## src/rtl/alu_exec_unit.sv

```systemverilog
// ALU execution unit: single-cycle logic/arithmetic ops plus an
// iterative shift-add multiply, with valid/ready on both sides.
module alu_exec_unit #(
    parameter int WIDTH = 32
) (
    input  logic             clk,
    input  logic             reset_n,
    input  logic             in_valid,
    output logic             in_ready,
    input  logic [3:0]       alu_ctrl,
    input  logic [WIDTH-1:0] op_a,
    input  logic [WIDTH-1:0] op_b,
    output logic             out_valid,
    input  logic             out_ready,
    output logic [WIDTH-1:0] result,
    output logic             zero,
    output logic             overflow,
    output logic             illegal
);

    localparam int CW = $clog2(WIDTH);
    localparam logic [CW-1:0] LAST = CW'(WIDTH - 1);

    typedef enum logic [1:0] {
        S_IDLE,
        S_MUL,
        S_DONE
    } state_t;

    state_t           r_state;
    state_t           w_next;
    logic             w_accept;
    logic             w_is_mul;
    logic [WIDTH-1:0] w_sum;
    logic [WIDTH-1:0] w_diff;
    logic [WIDTH-1:0] w_res;
    logic             w_ovf;
    logic             w_ill;
    logic [WIDTH-1:0] w_acc_next;

    logic [WIDTH-1:0] r_mcand;
    logic [WIDTH-1:0] r_mplier;
    logic [WIDTH-1:0] r_acc;
    logic [CW-1:0]    r_cnt;
    logic [WIDTH-1:0] r_result;
    logic             r_zero;
    logic             r_ovf;
    logic             r_ill;

    assign w_accept   = in_valid & in_ready;
    assign w_is_mul   = (alu_ctrl == 4'b1000);
    assign w_sum      = op_a + op_b;
    assign w_diff     = op_a - op_b;
    assign w_acc_next = r_mplier[0] ? (r_acc + r_mcand) : r_acc;

    // Single-cycle result and flags from the live request operands
    always_comb begin
        w_res = '0;
        w_ovf = 1'b0;
        w_ill = 1'b0;
        unique case (alu_ctrl)
            4'b0000: w_res = op_a & op_b;
            4'b0001: w_res = op_a | op_b;
            4'b0010: begin
                w_res = w_sum;
                w_ovf = (op_a[WIDTH-1] == op_b[WIDTH-1]) &&
                        (w_sum[WIDTH-1] != op_a[WIDTH-1]);
            end
            4'b0110: begin
                w_res = w_diff;
                w_ovf = (op_a[WIDTH-1] != op_b[WIDTH-1]) &&
                        (w_diff[WIDTH-1] != op_a[WIDTH-1]);
            end
            4'b0111: w_res = {{(WIDTH-1){1'b0}},
                              ($signed(op_a) < $signed(op_b))};
            4'b1100: w_res = ~(op_a | op_b);
            4'b1000: w_res = '0;
            default: w_ill = 1'b1;
        endcase
    end

    // State register
    always_ff @(posedge clk) begin
        if (!reset_n) r_state <= S_IDLE;
        else          r_state <= w_next;
    end

    // Next-state: multiply takes the iterative path, all else goes to DONE
    always_comb begin
        w_next = r_state;
        unique case (r_state)
            S_IDLE: begin
                if (w_accept) w_next = w_is_mul ? S_MUL : S_DONE;
            end
            S_MUL: begin
                if (r_cnt == LAST) w_next = S_DONE;
            end
            S_DONE: begin
                if (out_ready) w_next = S_IDLE;
            end
            default: w_next = S_IDLE;
        endcase
    end

    // Handshake outputs depend on state only
    always_comb begin
        in_ready  = (r_state == S_IDLE);
        out_valid = (r_state == S_DONE);
    end

    // Datapath: capture on accept, iterate multiply, hold result in DONE
    always_ff @(posedge clk) begin
        if (!reset_n) begin
            r_mcand  <= '0;
            r_mplier <= '0;
            r_acc    <= '0;
            r_cnt    <= '0;
            r_result <= '0;
            r_zero   <= 1'b0;
            r_ovf    <= 1'b0;
            r_ill    <= 1'b0;
        end else begin
            unique case (r_state)
                S_IDLE: begin
                    if (w_accept && w_is_mul) begin
                        r_mcand  <= op_a;
                        r_mplier <= op_b;
                        r_acc    <= '0;
                        r_cnt    <= '0;
                    end else if (w_accept) begin
                        r_result <= w_res;
                        r_zero   <= (w_res == '0);
                        r_ovf    <= w_ovf;
                        r_ill    <= w_ill;
                    end
                end
                S_MUL: begin
                    r_mcand  <= r_mcand << 1;
                    r_mplier <= r_mplier >> 1;
                    r_acc    <= w_acc_next;
                    r_cnt    <= r_cnt + CW'(1);
                    if (r_cnt == LAST) begin
                        r_result <= w_acc_next;
                        r_zero   <= (w_acc_next == '0);
                        r_ovf    <= 1'b0;
                        r_ill    <= 1'b0;
                    end
                end
                default: ;
            endcase
        end
    end

    assign result   = r_result;
    assign zero     = r_zero;
    assign overflow = r_ovf;
    assign illegal  = r_ill;

endmodule

```

## config.mk

```make
export PLATFORM = asap7
export DESIGN_NAME = alu_exec_unit
export DESIGN_NICKNAME = d
export VERILOG_FILES = /design/src/rtl/alu_exec_unit.sv
export SDC_FILE = /design/constraint.sdc
export NUM_CORES = 1
export LEC_CHECK = 0
export BUFFER_PORTS_ARGS = -buffer_cell BUFx3_ASAP7_75t_R
export CAP_MARGIN = 20
export CORE_UTILIZATION = 45
export CORNER = BC
export CTS_CLUSTER_DIAMETER = 10
export DETAILED_ROUTE_END_ITERATION = 10
export PLACE_DENSITY_LB_ADDON = 0.25
export REMOVE_ABC_BUFFERS = 1
export SKIP_LAST_GASP = 1
export SLEW_MARGIN = 20
export SYNTH_ARGS = -nofsm -noshare
export SYNTH_HDL_FRONTEND = slang
export SYNTH_SLANG_ARGS = --single-unit
export TNS_END_PERCENT = 100
```

## constraint.sdc

```tcl
# times in ps, capacitances in fF
create_clock -name clk -period 1670 [get_ports clk]
set_input_delay 417.5 -clock clk [delete_from_list [all_inputs] [get_ports clk]]
set_output_delay 417.5 -clock clk [all_outputs]
set_load 10 [all_outputs]
```

==> flow_metrics.py, run 1 <==
metrics = {
    "outcome": {
        "status": "finished, final reports clean",
    },
    "logic_synthesis": {
        "yosys_warnings": 1,
        "async_flop_share": 0,
        "avgSynthCellArea_um2": 0.116,
        "synth-seq-cells": 138,
        "synthFlopType": "DFFHQNx1",
        "synth_cells": 1904,
        "synth.cell_area_um2": 221,
        "ys_top_cells_by_area": "DFFHQNx1 18%, AND2x2 7.3%, AO21x1 6.4%, AO221x1 6.1%, XNOR2x2 5.1%",
        "synthTopCellsByCount": "185 x AND2x2, 166 x INVx1, 161 x AO21x1",
        "yosysTopAreaCellShare": 0.182,
        "ys_types": 48,
        "ys_seq_area_frac": 0.182,
        "yosysTopAreaCell": "DFFHQNx1",
        "synth_most_common_cell": "AND2x2",
    },
    "floorplanning": {
        "io_pins": 109,
        "rows": 81,
        "die_h_um": 24.2,
        "die_width_um": 24.2,
        "die-area_um2": 584,
        "core_um2": 483,
        "initial_utilization": 0.458,
    },
    "clock_network": {
        "insertion_delay_ps": 64,
        "clock_sinks": 138,
        "clockRootBuffer": "BUFx8",
        "ctsHoldBuffers": 0,
        "cts_resized": 0,
        "path_clk_slew_ps": 10,
        "postCtsSetupBuffers": 0,
        "cts_tree": "built",
        "cts_made_buffers": 17,
        "cts_buffer_depth": 2,
        "htreeDepth": 4,
    },
    "route": {
        "drt_iter0_drc": 552,
        "via_per_inst": 8.87,
        "wire_per_inst_um": 2.88,
        "ant_nets": 0,
        "firstDrtPassIters": 5,
        "drc": 0,
        "finalWirelength_um": 5890,
        "vias": 18200,
    },
    "setup_path": {
        "worst_ep_arrival_time_ps": 950,
        "end_kind": "flop",
        "crit_fanout": 14,
        "worstReg2RegStart": "r_state[0]$_SDFFE_PN0P_",
        "cp_common_cell": "OR4x1",
        "critPathKind": "input port to flop",
        "rr_endpoint": "zero$_SDFFE_PN0P_",
        "crit_path_end": "zero$_SDFFE_PN0P_",
        "rrSetupSlack_ps": 1160,
        "worstPathRequired_ps": 1718,
        "slowest_delay_ps": 33,
        "cp-start-kind": "input port",
        "reg2regPathDepth": 13,
        "crit_start": "op_b[2]",
        "critPathSlowestCell": "OR5x1",
        "cp_cell_sequence": "BUFx3, INVx1, NAND2x1, AO22x1, OAI22x1, AO21x1, AOI22x1, OAI21x1, AO21x1, AO21x1, MAJx2, FAx1, AND5x1, OR4x1, OR4x1, AO21x1, OR4x1, OR4x1, OR4x1, OR5x1, OR4x1, NOR3x1, OA31x2",
    },
    "sta": {
        "tightest_slew_ps": 221,
        "finalCritPeriodShare": 0.540,
        "timing.fmax_mhz": 1110,
        "period_minus_slack_ps": 901,
        "slew_headroom": 0.309,
        "hold_viol": 0,
        "tns_ps": 0,
        "skew_ps": 7.95,
        "finalSetupViolCount": 0,
        "setup_ws_ps": 769,
        "rsz0062_at_grt": "false",
        "slew_violations": 0,
    },
    "placement": {
        "place_congestion": 0.613,
        "portBuffers": 108,
        "dp_slack_ps": 710,
        "place_hpwl_um": 4350,
        "placed_area_um2": 223,
    },
    "layout": {
        "multiInputGateArea_um2": 160,
        "ff_latch_area_um2": 40.2,
        "fill_cells": 2509,
        "syn2layout_area_growth_pct": 4.27,
        "insertedDiodeCount": 0,
        "drive_above_1_share": 0.413,
        "finalCoreUtilization": 0.477,
        "fin_nets": 1951,
        "fin_area_um2": 230,
    },
    "global_route": {
        "grt_pass1_vias": 16100,
        "overflow": 0,
        "grtUsageTotal": 0.119,
        "grt_pass1_wl_um": 8800,
        "grt_max_degree": 54,
    },
    "job": {
        "max-cap-violations": 0,
    },
    "power": {
        "vdd_ir_drop_max_mv": 1.05,
        "power_density_mw_per_mm2": 2000,
        "power_w": 0.000461,
        "leakagePower_nw": 158,
    },
    "min_path": {
        "hp-class": "flop to flop",
    },
}
## power by group
part	internal (W)	leakage (nW)	switching, W	total [W]
Sequential	0.000133	22.6	0.00000280	0.000136
Clock	0.000109	6.89	0.0000674	0.000176
Combinational	0.0000648	129	0.0000840	0.000149
## how the worst min path moves through the flow
stage                                    from                        end  slack (ps)  cells after the start
finish              r_mplier[23]$_SDFFE_PN0P_  r_mplier[23]$_SDFFE_PN0P_          36                      1
floorplan           r_mplier[28]$_SDFFE_PN0P_  r_mplier[28]$_SDFFE_PN0P_          35                      1
global route        r_mplier[16]$_SDFFE_PN0P_  r_mplier[16]$_SDFFE_PN0P_          36                      1
global placement    r_mplier[14]$_SDFFE_PN0P_  r_mplier[14]$_SDFFE_PN0P_          35                      1
CTS                 r_mplier[16]$_SDFFE_PN0P_  r_mplier[16]$_SDFFE_PN0P_          36                      1
detailed placement  r_mplier[16]$_SDFFE_PN0P_  r_mplier[16]$_SDFFE_PN0P_          36                      1
## stage by stage
stage / instances / hold slack [ps]
4_1_cts: 2049 / 35.9
5_1_grt: 2049 / 36.2
6_report: 2049 / 35.8
2_1_floorplan: 1737 / 34.5
3_5_place_dp: 2018 / 35.6
3_3_place_gp: 2017 / 35.3
## layout make-up
class	count	area share
timing repair buffer	119	0.0462
tap	162	0.0205
clock inverter	10	0.00525
multi-input combinational	1432	0.695
sequential	138	0.175
clock buffer	21	0.0264
inverter	167	0.0318
## per-layer routing
layer  wire [um]  track usage  vias to the layer above
M7             0            0                        -
M6             0            0                        0
M5           150       0.0258                        2
M4           647       0.0244                      149
M3          2830        0.238                     1239
M2          2270        0.288                    10000
M1             -            -                     6736
## state kept, by name (all words and copies together) (netlist names)
| register | cells |
|---|---|
| r_mcand | 32 |
| result | 32 |
| illegal | 1 |
| r_acc | 32 |
| r_mplier | 32 |
| overflow | 1 |
| r_cnt | 5 |
| zero | 1 |
| r_state | 2 |
## worst max-delay path: cells and delay by family
kind | cells | cell delay (ps)
and+or+nand+nor | 10 | 246
adders and majority gates | 2 | 41
AOI/OAI and AO/OA | 9 | 194
buffers and inverters | 2 | 42
## layout by cell type (no fill, tap or decap), types with 49 or more instances in the layout
master    netlist  routed
AND2x2        185     185
INVx1         166     166
AO21x1        161     161
DFFHQNx1      138     138
BUFx3          12     118
AO221x1        92      92
NAND2x1        88      88
OA21x2         85      85
NOR2x1         84      83
MAJx2          82      82
XNOR2x2        70      70
XOR2x2         60      60
AND3x1         57      57
AOI21x1        57      57
OA211x2        55      55
OR2x2          52      52
AO32x1         49      49
## cells by family after synthesis
group / after synthesis / share of synthesized area
compound gates: 628 / 0.337
xor+xnor: 131 / 0.0951
fa+ha+maj: 86 / 0.0524
buf+inv: 334 / 0.0931
flops: 138 / 0.182
simple gates: 587 / 0.240
Power figures use the tool's default switching activity.
==> run 2, diff against run 1 <==
--- a/config.mk
+++ b/config.mk
@@ -5,6 +5,7 @@
 export SDC_FILE = /design/constraint.sdc
 export NUM_CORES = 1
 export LEC_CHECK = 0
+export ABC_AREA = 1
 export BUFFER_PORTS_ARGS = -buffer_cell BUFx3_ASAP7_75t_R
 export CAP_MARGIN = 20
 export CORE_UTILIZATION = 45
==> constraint.sdc (replaced) <==
# times in ps, capacitances in fF
create_clock -name clk -period 745 [get_ports clk]
set_input_delay 186.25 -clock clk [delete_from_list [all_inputs] [get_ports clk]]
set_output_delay 186.25 -clock clk [all_outputs]
set_load 10 [all_outputs]
==> run 2 against run 1 <==
Net effect: combinational power increased by 140%; utilization rose by 0.21 points; worst setup slack got worse by 550 ps; non-clock buffer count fell by 2; area after synthesis increased by 13%; hold slack improved by 0.19 ps; clock skew is 1.8 ps higher; cell count up 24%.
==> flow_metrics.py, run 2 <==
metrics = {
    "floorplanning": {
        "rows": 87,
        "die-area_um2": 654,
        "die_h_um": 25.6,
        "io_pins": 109,
        "die_width_um": 25.6,
        "initial_utilization": 0.452,
        "core_um2": 553,
    },
    "placement": {
        "portBuffers": 108,
        "place_hpwl_um": 5580,
        "dp_slack_ps": 155,
        "place_congestion": 0.657,
    },
    "sta": {
        "finalSetupViolCount": 0,
        "whs_ps": 36.0,
        "hold_viol": 0,
        "skew_ps": 9.78,
        "tightest_slew_ps": 213,
        "period_minus_slack_ps": 529,
        "rsz0062_at_grt": "false",
        "timing.fmax_mhz": 1890,
        "finalCritPeriodShare": 0.711,
        "tns_ps": 0,
        "slew_violations": 0,
        "slew_headroom": 0.333,
        "setup_ws_ps": 216,
    },
    "setup_path": {
        "critical-path-top-delay-family": "simple AND/OR/NAND/NOR gates",
        "worstPathRequired_ps": 799,
        "worst_ep_arrival_time_ps": 584,
        "cp_num_buf_inv": 1,
        "cp_common_cell": "NAND2x1",
        "crit_fanout": 8,
        "end_kind": "flop",
        "cp-start-kind": "input port",
        "critPathSlowestCell": "XNOR2x2",
        "critPathKind": "input port to flop",
        "slowest_delay_ps": 40,
    },
    "layout": {
        "insertedDiodeCount": 0,
        "final_common_cell": "INVx1",
        "syn2layout_area_growth_pct": 5.99,
        "final_cell_mix": "336 x INVx1, 332 x NOR2x1, 271 x NAND2x1",
        "fin_nets": 2431,
        "drive_above_1_share": 0.240,
        "finalCoreUtilization": 0.479,
    },
    "logic_synthesis": {
        "yosysTopAreaCell": "DFFHQNx1",
        "yosys_warnings": 1,
        "synth.cell_area_um2": 250,
        "ys_seq_area_frac": 0.161,
        "yosysTopAreaCellShare": 0.161,
        "async_flop_share": 0,
        "synthFlopType": "DFFHQNx1",
        "synthTopCellsByCount": "338 x INVx1, 333 x NOR2x1, 272 x NAND2x1",
        "synth_cells": 2326,
        "avgSynthCellArea_um2": 0.108,
        "synth_most_common_cell": "INVx1",
        "synth-seq-cells": 138,
        "ys_top_cells_by_area": "DFFHQNx1 16%, NOR2x1 12%, AOI21x1 11%, NAND2x1 9.5%, OAI21x1 8.1%",
        "ys_types": 41,
    },
    "clock_network": {
        "postCtsSetupBuffers": 0,
        "cts_buffer_depth": 2,
        "clockRootBuffer": "BUFx8",
        "insertion_delay_ps": 66,
        "cts_resized": 0,
        "htreeDepth": 4,
        "clock_sinks": 138,
        "cts_made_buffers": 17,
        "ctsHoldBuffers": 0,
        "cts_tree": "built",
        "path_clk_slew_ps": 12,
    },
    "power": {
        "power_w": 0.00112,
        "power_density_mw_per_mm2": 4210,
        "vdd_ir_drop_max_mv": 2.10,
        "leakagePower_nw": 172,
    },
    "min_path": {
        "hp-class": "flop to flop",
    },
    "route": {
        "ant_nets": 0,
        "via_per_inst": 7.81,
        "drt_iter0_drc": 390,
        "vias": 19900,
        "wire_per_inst_um": 2.74,
        "drc": 0,
        "firstDrtPassIters": 4,
        "finalWirelength_um": 6970,
    },
    "global_route": {
        "grt_max_degree": 70,
        "grtUsageTotal": 0.129,
        "overflow": 0,
        "grt_pass1_wl_um": 10200,
        "grt_pass1_vias": 17800,
    },
    "outcome": {
        "status": "finished, final reports clean",
    },
    "job": {
        "max-cap-violations": 0,
    },
}
[run 2: layout make-up]
class | count | area, um^2
inverter | 352 | 15.6
tap | 174 | 5.07
multi-input combinational | 1729 | 186
timing repair buffer | 117 | 10.3
sequential | 138 | 40.2
fill | 2971 | 288
clock inverter | 7 | 0.729
clock buffer | 25 | 7.55
[run 2: power breakdown]
| group | leakage (nW) | switching [W] | internal, W |
|---|---|---|---|
| registers | 22.7 | 0.00000751 | 0.000292 |
| clock network | 8.19 | 0.000154 | 0.000301 |
| logic | 141 | 0.000238 | 0.000125 |
| total | 172 | 0.000399 | 0.000718 |
[run 2: through the flow]
stage | instance area [um^2] | cells
2_1_floorplan | 241 | 2219
3_3_place_gp | 257 | 2510
3_5_place_dp | 257 | 2510
4_1_cts | 265 | 2542
5_1_grt | 265 | 2542
6_report | 265 | 2542
[run 2: final timing paths]
check / start / end / slack (ps) / depth (start not counted)
max: op_a[5] / zero$_SDFFE_PN0P_ / 216 / 26
min: r_mplier[20]$_SDFFE_PN0P_ / r_mplier[20]$_SDFFE_PN0P_ / 36 / 1
max reg2reg: r_state[1]$_SDFFE_PN0P_ / r_mcand[0]$_SDFFE_PN0P_ / 319 / 10
min reg2reg: r_mplier[20]$_SDFFE_PN0P_ / r_mplier[20]$_SDFFE_PN0P_ / 36 / 1
[run 2: cell families after synthesis]
kind of cell,Yosys count,synth area share
AND/OR/NAND/NOR,882,0.329
AO/OA/AOI/OAI,720,0.332
XOR/XNOR,112,0.0720
flip-flops,138,0.161
buffers and inverters,459,0.0977
adder cells (fa/ha/maj),15,0.00904
[run 2: routing by layer]
| layer | vias to the layer above | wire [um] | global-route usage |
|---|---|---|---|
| M1 | 7588 | - | - |
| M2 | 10900 | 2550 | 0.291 |
| M3 | 1197 | 3460 | 0.268 |
| M7 | - | 5 | 0.000775 |
| M6 | 2 | 0 | 0 |
| M5 | 2 | 235 | 0.0315 |
| M4 | 166 | 715 | 0.0344 |
